==> src/rtl/intr_sched_pkg.sv <==
// Shared types and constants for the interrupt scheduler.
// Also defines the wrap-around index helper used by the round-robin pointer.
package intr_sched_pkg;

  localparam int MAX_SRC = 4;
  localparam int CODE_W  = 2;
  localparam int HOLD_W  = 16;
  localparam int GAP_W   = 8;

  typedef enum logic [1:0] {
    ST_IDLE   = 2'd0,
    ST_ASSERT = 2'd1,
    ST_GAP    = 2'd2
  } state_e;

  typedef logic [CODE_W-1:0] code_t;

  // Index following idx in a ring of n sources.
  function automatic code_t next_code(input code_t idx, input int n);
    return (int'(idx) == n - 1) ? '0 : code_t'(idx + 1'b1);
  endfunction

endpackage

==> src/rtl/intr_sched_if.sv <==
// Event/handshake bundle between the event sources, software and the scheduler.
// The slave modport is the scheduler side; master is the source/software side.
interface intr_sched_if #(
  parameter int SRC_NUM = 4
);
  import intr_sched_pkg::*;

  logic [SRC_NUM-1:0] src_evt;
  logic [SRC_NUM-1:0] src_mask;
  logic               ack;
  logic               err_clr;
  code_t              intr_code;
  logic               intr_valid;
  logic [SRC_NUM-1:0] pending;
  logic [SRC_NUM-1:0] overflow;
  logic               timeout_err;

  modport master (
    output src_evt, src_mask, ack, err_clr,
    input  intr_code, intr_valid, pending, overflow, timeout_err
  );

  modport slave (
    input  src_evt, src_mask, ack, err_clr,
    output intr_code, intr_valid, pending, overflow, timeout_err
  );

endinterface

==> src/rtl/intr_sched_rr_arbiter.sv <==
// Combinational round-robin picker: first set bit of eligible at or above ptr, with wrap.
// Kept standalone so other owners (e.g. the LED arbiter) can reuse it.
module rr_arbiter
  import intr_sched_pkg::*;
#(
  parameter int N = 4
) (
  input  logic [N-1:0] eligible_i,
  input  code_t        ptr_i,
  output code_t        grant_o,
  output logic         any_grant_o
);

  code_t idx;

  // NOTE: every signal written here gets a default first, so no path leaves it
  // unassigned and no latch is inferred.
  always_comb begin
    grant_o     = ptr_i;
    any_grant_o = 1'b0;
    idx         = '0;
    for (int off = 0; off < N; off++) begin
      idx = code_t'((int'(ptr_i) + off) % N);
      if (!any_grant_o && eligible_i[idx]) begin
        grant_o     = idx;
        any_grant_o = 1'b1;
      end
    end
  end

endmodule

==> src/rtl/intr_sched.sv <==
// Interrupt scheduler: edge-detects event sources into pending flags and presents them
// one at a time on a 2-bit code + valid, held until ack or timeout, then an idle gap.
module intr_sched
  import intr_sched_pkg::*;
#(
  parameter int               SRC_NUM      = 4,
  parameter logic [HOLD_W-1:0] HOLD_TIMEOUT = 16'd12500,
  parameter logic [GAP_W-1:0]  GAP_CYC      = 8'd4
) (
  input  logic          clk,
  input  logic          rst_n,
  intr_sched_if.slave   bus
);

  state_e              state_q, state_d;
  logic [SRC_NUM-1:0]  evt_prev_q;
  logic [SRC_NUM-1:0]  pending_q, pending_d;
  logic [SRC_NUM-1:0]  overflow_q, overflow_d;
  logic                terr_q, terr_d;
  code_t               code_q, code_d;
  code_t               ptr_q, ptr_d;
  logic [HOLD_W-1:0]   hold_q, hold_d;
  logic [GAP_W-1:0]    gap_q, gap_d;

  logic [SRC_NUM-1:0]  evt_rise;
  logic [SRC_NUM-1:0]  eligible;
  logic [SRC_NUM-1:0]  clr_vec;
  code_t               grant;
  logic                any_grant;
  logic                ack_hit;
  logic                hold_expired;
  logic                gap_done;
  logic                req_end;

  assign evt_rise     = bus.src_evt & ~evt_prev_q;
  assign eligible     = pending_q & ~bus.src_mask;
  assign ack_hit      = (state_q == ST_ASSERT) && bus.ack;
  assign hold_expired = (state_q == ST_ASSERT) && (hold_q == HOLD_TIMEOUT - HOLD_W'(1));
  assign gap_done     = (gap_q == GAP_CYC - GAP_W'(1));
  assign req_end      = ack_hit || hold_expired;

  rr_arbiter #(
    .N (SRC_NUM)
  ) u_rr_arbiter (
    .eligible_i  (eligible),
    .ptr_i       (ptr_q),
    .grant_o     (grant),
    .any_grant_o (any_grant)
  );

  // State register
  // NOTE: sequential state uses non-blocking assignments so every register samples
  // the pre-edge values of the others, independent of statement order.
  always_ff @(posedge clk or negedge rst_n) begin
    if (!rst_n) begin
      state_q    <= ST_IDLE;
      evt_prev_q <= '0;
      pending_q  <= '0;
      overflow_q <= '0;
      terr_q     <= 1'b0;
      code_q     <= '0;
      ptr_q      <= '0;
      hold_q     <= '0;
      gap_q      <= '0;
    end else begin
      state_q    <= state_d;
      evt_prev_q <= bus.src_evt;
      pending_q  <= pending_d;
      overflow_q <= overflow_d;
      terr_q     <= terr_d;
      code_q     <= code_d;
      ptr_q      <= ptr_d;
      hold_q     <= hold_d;
      gap_q      <= gap_d;
    end
  end

  // Next-state logic
  always_comb begin
    state_d = state_q;
    unique case (state_q)
      ST_IDLE:   if (any_grant) state_d = ST_ASSERT;
      ST_ASSERT: if (req_end)   state_d = ST_GAP;
      ST_GAP:    if (gap_done)  state_d = ST_IDLE;
      default:                  state_d = ST_IDLE;
    endcase
  end

  // Grant, counters and pointer
  always_comb begin
    code_d = code_q;
    ptr_d  = ptr_q;
    hold_d = hold_q;
    gap_d  = gap_q;
    unique case (state_q)
      ST_IDLE: begin
        if (any_grant) begin
          code_d = grant;
          hold_d = '0;
        end
      end
      ST_ASSERT: begin
        hold_d = hold_q + HOLD_W'(1);
        // A timed-out source still rotates the pointer so it cannot starve the rest.
        if (req_end) begin
          ptr_d = next_code(code_q, SRC_NUM);
          gap_d = '0;
        end
      end
      ST_GAP: gap_d = gap_q + GAP_W'(1);
      default: begin
        code_d = code_q;
      end
    endcase
  end

  // Pending and sticky error flags; a new edge beats a same-cycle clear.
  always_comb begin
    clr_vec = '0;
    if (ack_hit) clr_vec[code_q] = 1'b1;
    pending_d  = (pending_q & ~clr_vec) | evt_rise;
    overflow_d = (bus.err_clr ? '0 : overflow_q) | (evt_rise & pending_q & ~clr_vec);
    terr_d     = (bus.err_clr ? 1'b0 : terr_q) | (hold_expired && !bus.ack);
  end

  assign bus.intr_code   = code_q;
  assign bus.intr_valid  = (state_q == ST_ASSERT);
  assign bus.pending     = pending_q;
  assign bus.overflow    = overflow_q;
  assign bus.timeout_err = terr_q;

endmodule

==> src/flat_wrapper.sv <==
// flat-port wrapper written by rule: the top's interface ports become plain ports
module intr_sched_flat import intr_sched_pkg::*;
#(
  parameter int               SRC_NUM      = 4,
  parameter logic [HOLD_W-1:0] HOLD_TIMEOUT = 16'd12500,
  parameter logic [GAP_W-1:0]  GAP_CYC      = 8'd4
)
  (clk, rst_n, bus_src_evt, bus_src_mask, bus_ack, bus_err_clr, bus_intr_code, bus_intr_valid, bus_pending, bus_overflow, bus_timeout_err);
  intr_sched_if #(.SRC_NUM(SRC_NUM)) bus_i ();
  input  logic clk;
  input  logic rst_n;
  input wire logic [$bits(bus_i.src_evt)-1:0] bus_src_evt;
  input wire logic [$bits(bus_i.src_mask)-1:0] bus_src_mask;
  input wire logic [$bits(bus_i.ack)-1:0] bus_ack;
  input wire logic [$bits(bus_i.err_clr)-1:0] bus_err_clr;
  output wire logic [$bits(bus_i.intr_code)-1:0] bus_intr_code;
  output wire logic [$bits(bus_i.intr_valid)-1:0] bus_intr_valid;
  output wire logic [$bits(bus_i.pending)-1:0] bus_pending;
  output wire logic [$bits(bus_i.overflow)-1:0] bus_overflow;
  output wire logic [$bits(bus_i.timeout_err)-1:0] bus_timeout_err;
  assign bus_i.src_evt = bus_src_evt;
  assign bus_i.src_mask = bus_src_mask;
  assign bus_i.ack = bus_ack;
  assign bus_i.err_clr = bus_err_clr;
  assign bus_intr_code = bus_i.intr_code;
  assign bus_intr_valid = bus_i.intr_valid;
  assign bus_pending = bus_i.pending;
  assign bus_overflow = bus_i.overflow;
  assign bus_timeout_err = bus_i.timeout_err;
  intr_sched #(.SRC_NUM(SRC_NUM), .HOLD_TIMEOUT(HOLD_TIMEOUT), .GAP_CYC(GAP_CYC)) u_core (.clk(clk), .rst_n(rst_n), .bus(bus_i));
endmodule
==> config.mk <==
export PLATFORM = asap7
export DESIGN_NAME = intr_sched_flat
export DESIGN_NICKNAME = d
export VERILOG_FILES = /design/src/rtl/intr_sched_pkg.sv /design/src/rtl/intr_sched_if.sv /design/src/rtl/intr_sched_rr_arbiter.sv /design/src/rtl/intr_sched.sv /design/src/flat_wrapper.sv
export SDC_FILE = /design/constraint.sdc
export NUM_CORES = 1
export LEC_CHECK = 0
export ABC_AREA = 1
export BUFFER_PORTS_ARGS = -buffer_cell BUFx2_ASAP7_75t_R
export CORE_AREA = 1 1 9.6 9.8
export CORNER = TC
export CTS_CLUSTER_DIAMETER = 40
export CTS_CLUSTER_SIZE = 10
export DETAILED_ROUTE_END_ITERATION = 6
export DIE_AREA = 0 0 10.6 10.8
export PLACE_DENSITY_LB_ADDON = 0.05
export REMOVE_ABC_BUFFERS = 1
export SLEW_MARGIN = 20
export SYNTH_ARGS = -nofsm -noshare
export SYNTH_HDL_FRONTEND = slang
export SYNTH_HIERARCHICAL = 1
export SYNTH_MINIMUM_KEEP_SIZE = 0
export SYNTH_SLANG_ARGS = --single-unit
==> constraint.sdc <==
# times in ps, capacitances in fF
create_clock -name clk -period 400 [get_ports clk]
set_input_delay 120 -clock clk [delete_from_list [all_inputs] [get_ports clk]]
set_output_delay 120 -clock clk [all_outputs]
set_load 0.5 [all_outputs]
== After elaboration in Yosys (flattened, before gate mapping) ==
Cells that the tools add are included.
Storage, ports and cells
  bits in registers: 43
  output and inout port bits: 12
  word-level logic and storage cells: 89
Cells by class
  $add $sub $neg: 6
  magnitude comparators: 6
  eq/ne operators: 8
  multiplexer cells: 29
  bitwise gates (word level): 11
  reductions and logical operators: 20
Operator list (count)
  16-bit one-hot mux with 2 select lines: 1
  4-bit bitwise AND: 5
  16-bit by 1-bit adder with 16-bit output (second input constant): 1
  16-bit by 14-bit equality test with 1-bit output (second input constant): 1
  16-bit two-way mux: 1
  8-bit one-hot mux with 2 select lines: 1
  2-bit by 3-bit less-than comparator with 1-bit output (second input constant): 5
  2-bit two-way mux: 7
  4-bit NOT: 3
  1-bit two-way mux: 10
  8-bit by 1-bit adder with 8-bit output (second input constant): 1
  1-bit binary-select mux with 2-bit select: 4
  8-bit by 2-bit equality test with 1-bit output (second input constant): 1
  4-bit two-way mux: 2
  8-bit two-way mux: 1
  4-bit bitwise OR: 2
  2-bit AND reduction: 4
  1-bit logical AND: 7
  2-bit by 1-bit inequality test with 1-bit output (second input constant): 3
  2-bit one-hot mux with 3 select lines: 1
  2-bit by 1-bit adder with 2-bit output (second input constant): 2
  2-bit adder (second input constant): 2
  2-bit by 1-bit equality test with 1-bit output (second input constant): 2
  1-bit zero test: 4
  8 further kinds: 9

== Longest topological paths before layout ==
  depth in word-level cells: 16
  mapped depth: 12
  mapped depth without buffers: 12

== Cells and area by module ==
Netlist, hierarchy kept.
Modules (own cells, without submodules)
  intr_sched: times used 1, cells an instance 227, area each 33.549 um^2, seq. area each 16.300 um^2
  rr_arbiter: times used 1, cells an instance 56, area each 5.963 um^2, seq. area each 0.000 um^2

== Worst setup path before layout ==
No wires, ideal clock.
  kind: in2reg
  start: input port bus_src_mask[1]
  end: register u_core.hold_q[13]
  library setup time: 28.3 ps
  data arrival time: 332.6 ps
  data required time: 371.7 ps
  path slack: 39.0 ps
  cell stages on the path: 9
  buffers on the path: 1
  path through: NOR2x1 > AND2x2 > OAI21x1 > NAND2x2 > OR4x1 > AND3x1 > BUFx2 > AO21x1 > OAI21x1
On the way
  cells in the longest elaborated chain, start to end: 16
  elaborated cells between the ends (all ways): 22
  classes of those cells: 1 x eq/ne; 12 x mux; 2 x bitwise; 7 x reduce/logical
RTL lines
  start: declaration: line flat_wrapper.sv:13  | input wire logic [$bits(bus_i.src_mask)-1:0] bus_src_mask;
  4-bit NOT *: line intr_sched.sv:36  | assign eligible = pending_q & ~bus.src_mask;
  4-bit bitwise AND *: line intr_sched.sv:36
  1-bit binary-select mux with 2-bit select: line intr_sched_rr_arbiter.sv:24  | if (!any_grant_o && eligible_i[idx]) begin
  1-bit two-way mux (implied by the code): line intr_sched_rr_arbiter.sv:24
  1-bit two-way mux: line intr_sched_rr_arbiter.sv:24
  1-bit zero test: line intr_sched_rr_arbiter.sv:24
  1-bit logical AND: line intr_sched_rr_arbiter.sv:24
  1-bit two-way mux: line intr_sched_rr_arbiter.sv:24
  1-bit zero test: line intr_sched_rr_arbiter.sv:24
  1-bit logical AND: line intr_sched_rr_arbiter.sv:24
  1-bit two-way mux: line intr_sched_rr_arbiter.sv:24
  1-bit zero test: line intr_sched_rr_arbiter.sv:24
  1-bit logical AND: line intr_sched_rr_arbiter.sv:24
  1-bit two-way mux *: line intr_sched_rr_arbiter.sv:24
  named net u_core.any_grant: line intr_sched.sv:29  | logic any_grant;
  2-bit by 1-bit inequality test with 1-bit output (no line) *
  2-bit AND reduction (no line) *
  end signal: assignment: line intr_sched.sv:73  | hold_q <= hold_d;
  end: declaration: line intr_sched.sv:22  | logic [HOLD_W-1:0] hold_q, hold_d;
Mark *: on every way through the listed nets, which the timed path passes. The rest lies on a longest branch. The select of a mux whose other input is x is not followed.
A chain may end at the register's enable or synchronous reset.

== Worst setup path in the final report ==
  start: register u_core.ptr_q[0]
  end: register u_core.code_q[1], in the netlist u_core/bus.intr_code[1]
On the way
  cells in the longest elaborated chain, start to end: 13
  elaborated cells between the ends (all ways): 25
  classes of those cells: 3 x add/sub; 15 x mux; 7 x reduce/logical
RTL lines
  start: declaration: line intr_sched.sv:21  | code_t ptr_q, ptr_d;
  start signal: assignment: line intr_sched.sv:72  | ptr_q <= ptr_d;
  branches (longest 11 deep; another with 2-bit by 1-bit adder with 2-bit output)
  1-bit two-way mux *: line intr_sched_rr_arbiter.sv:24
  named net u_core.any_grant: line intr_sched.sv:29
  2-bit AND reduction (no line) *
  end signal: assignment: line intr_sched.sv:71  | code_q <= code_d;
  end: declaration: line intr_sched.sv:20  | code_t code_q, code_d;
Mark *: on every way through the listed nets, which the timed path passes. The select of a mux whose other input is x is not followed.

==> impl_metrics.py <==
metrics = {
    "global_routing": {
        "grt_pass1_wl_mm": 1.06,
        "grt_use_m2_pct": 16.7,
        "grt_pass1_vias": 2363,
        "grt_use_total_pct": 7.28,
        "grt-busiest-layer": "M2",
        "use_m3_pct": 14.9,
        "grt_remaining_overflow": 0,
        "grt_max_degree": 44,
        "use_m4_pct": 1.78,
    },
    "yosys": {
        "syn_avg_cell_area_um2": 0.140,
        "synthCells": 283,
        "synth_area_leaders": "DFFASRHQNx1 (41%), NOR2x1 (6.6%), OAI21x1 (6.2%)",
        "yosysWarningCount": 34,
        "synth_top_area_share_pct": 41.3,
        "seq_area_frac_synth_pct": 41.3,
        "synthArstFlopShare_pct": 100,
        "yosysTopAreaCell": "DFFASRHQNx1",
        "ys_types": 32,
        "synthFlopType": "DFFASRHQNx1",
        "syn_area_um2": 39.5,
        "synth-seq-cells": 43,
    },
    "clocking": {
        "numCtsBuffers": 5,
        "cts.clk_slew.worst_paths_ps": 40,
        "cts.path.max_buffers": 2,
        "cts_sinks": 43,
        "cts.htree.levels": 2,
        "post_cts_resized": 0,
        "hold_buffers": 0,
        "cts-root-buf": "BUFx2",
        "cts_tree": "built",
        "insertion_delay_ps": 55,
        "cts_setup_buffers": 0,
    },
    "setup_path": {
        "path_max_fanout": 6,
        "crit_start": "u_core/ptr_q[0]",
        "worstSetupPathType": "flop to flop",
        "cp.buffers_inverters": 3,
        "cp-start-kind": "flop",
        "cp_data_required_time_ps": 453,
        "worst_ep_arrival_time_ps": 400,
        "r2r_start": "u_core/ptr_q[0]",
        "crit_path_top_delay_cell": "DFFASRHQNx1",
        "cpPeakStageDelay_ps": 65,
        "path_cells": "INVx1, BUFx3, NOR2x1, OR3x1, NAND2x1, OR4x1, AND3x1, BUFx3, NOR2x1, AO21x1",
        "cp_top_family": "simple AND/OR/NAND/NOR gates",
        "critPathCaptureType": "flop",
    },
    "cells_and_area": {
        "design_area_um2": 45.5,
        "num-fill-cells": 407,
        "syn_to_final_growth_pct": 15.2,
        "diodes": 0,
        "final_net_count": 366,
        "post_route_cells_drive_above_1_share_pct": 22.5,
        "multi_input_area_um2": 20.1,
        "final_cell_mix": "INVx1 (45), DFFASRHQNx1 (43), TIEHIx1 (43)",
        "layout_commonest_cell": "INVx1",
        "register_area_um2": 16.3,
    },
    "drt": {
        "route.vias.total": 2533,
        "antenna_left": 0,
        "finalWirelength_um": 638,
        "firstDrtPassIters": 3,
        "vias_per_cell": 6.05,
        "first_iter_violations": 51,
        "drcViolationCount": 0,
        "wire_per_inst_um": 1.52,
    },
    "power_and_ir_drop": {
        "p_per_area_mw_per_mm2": 12600,
        "vdd_drop_max_mv": 3.62,
        "p_sw_mw": 0.274,
        "swShare_pct": 47.9,
        "power_frac_seq_pct": 27.6,
        "p_comb_share_pct": 59.4,
        "p_clk_share_pct": 13.0,
        "intPower_mw": 0.298,
        "p_leak_nw": 29.3,
    },
    "min_path": {
        "hp-class": "flop to flop",
        "hold_start": "u_core/bus.overflow[3]",
    },
    "timing": {
        "worst_pin_slew_ps": 196,
        "finalHoldViolations": 0,
        "max_freq_ghz": 2.89,
        "finalSetupViolations": 0,
        "rsz0062_at_grt": "no",
        "clock_skew_ps": 4.90,
        "slew_headroom_pct": 38.7,
        "setup_tns_ps": 0,
        "fin_crit_sh_pct": 86.6,
        "slew_violations": 0,
        "period_needed_ps": 347,
    },
    "placed_design": {
        "dp.final_hpwl_um": 497,
        "port_buffers": 23,
        "placedInstanceArea_um2": 44.7,
        "gp_congestion": 0.521,
    },
    "die": {
        "fp.coreArea_um2": 73.7,
        "rows": 32,
        "dieArea_um2": 114,
        "die_y_um": 10.8,
        "ioPinCount": 24,
        "die_w_um": 10.6,
        "start_util_pct": 53.6,
    },
    "flow_run": {
        "maxCapViolCount": 0,
    },
    "status": {
        "outcome": "complete, no violations",
    },
}
## worst paths after layout
check                                                to  slack (ps)  cells past startpoint
worst max register to register  u_core/bus.intr_code[1]          53                     10
max in group asynchronous             u_core/state_q[0]         263                      1
worst max-delay path            u_core/bus.intr_code[1]          53                     10
worst min register to register   u_core/bus.overflow[3]          56                      1
min in group asynchronous        u_core/bus.overflow[0]          92                      1
worst min-delay path             u_core/bus.overflow[3]          56                      1
## kinds of logic after synthesis
group,Yosys count,synth area share [%]
AOI/OAI and AO/OA,70,20.0
DFF,43,41.3
and+or+nand+nor,104,27.6
other,1,0.111
xor gates and xnor gates,8,3.28
buffers and inverters,57,7.71
## sequential cells by signal, summed over array words and instances (netlist names)
name,flops
u_core/gap_q,8
u_core/bus.intr_code,2
u_core/bus.overflow,4
u_core/evt_prev_q,4
u_core/bus.timeout_err,1
u_core/ptr_q,2
u_core/state_q,2
u_core/hold_q,16
u_core/bus.pending,4
## power groups by stage
| stage | registers (mW) | clock network, mW | logic, mW |
|---|---|---|---|
| 3_3_place_gp | 0.161 | 0 | 0.339 |
| 2_1_floorplan | 0.160 | 0 | 0.281 |
| 4_1_cts | 0.158 | 0.0759 | 0.342 |
| 6_report | 0.158 | 0.0746 | 0.339 |
| 5_1_grt | 0.160 | 0.0798 | 0.357 |
| 3_5_place_dp | 0.162 | 0 | 0.341 |
## Yosys cell counts (2+ instances only)
cell,number
INVx1,45
DFFASRHQNx1,43
NOR2x1,30
NAND2x1,25
OAI21x1,21
AO21x1,17
AND2x2,12
NAND3x1,9
AOI21x1,8
OA21x2,7
AO32x1,6
OAI22x1,6
AND3x1,5
NAND2x2,5
NOR3x1,5
XOR2x2,5
AO22x1,4
BUFx2,4
NOR2x2,4
BUFx6f,3
OR3x1,3
AND4x1,2
INVx2,2
INVx3,2
OR4x1,2
XNOR2x2,2
## worst reg2reg max path, stage by stage (launching register included)
cell and delay, ps:
DFFASRHQNx1 65, INVx1 34, BUFx3 37, NOR2x1 20
OR3x1 34, NAND2x1 25, OR4x1 26, AND3x1 38
BUFx3 30, NOR2x1 11, AO21x1 25
## cell type report
cell class | instances | area share (%)
clock buffer | 7 | 1.63
tie | 43 | 4.13
inverter | 50 | 5.09
clock inverter | 1 | 0.160
sequential | 43 | 35.8
timing repair buffer | 29 | 4.84
tap | 64 | 4.10
multi-input combinational | 182 | 44.2
## routing by layer
layer	routed length, µm	vias up	share of wire, %
M7	0	-	0
M6	0	0	0
M5	23	0	3.6
M4	34	23	5.3
M3	321	87	50
M2	258	1412	40
M1	-	1011	-
## per-stage QoR
| stage | utilization (%) | cells | setup slack (ps) | power (mW) | hold WS (ps) |
|---|---|---|---|---|---|
| global route | 61.7 | 419 | 40.8 | 0.597 | 55.1 |
| global placement | 60.6 | 411 | 24.0 | 0.500 | 57.8 |
| finish | 61.7 | 419 | 53.5 | 0.572 | 56.3 |
| detailed placement | 60.6 | 411 | 21.7 | 0.503 | 58.1 |
| CTS | 61.7 | 419 | 51.8 | 0.576 | 56.2 |
| floorplan | - | 318 | 23.5 | 0.441 | 55.4 |
(Power assumes the default switching activity.)
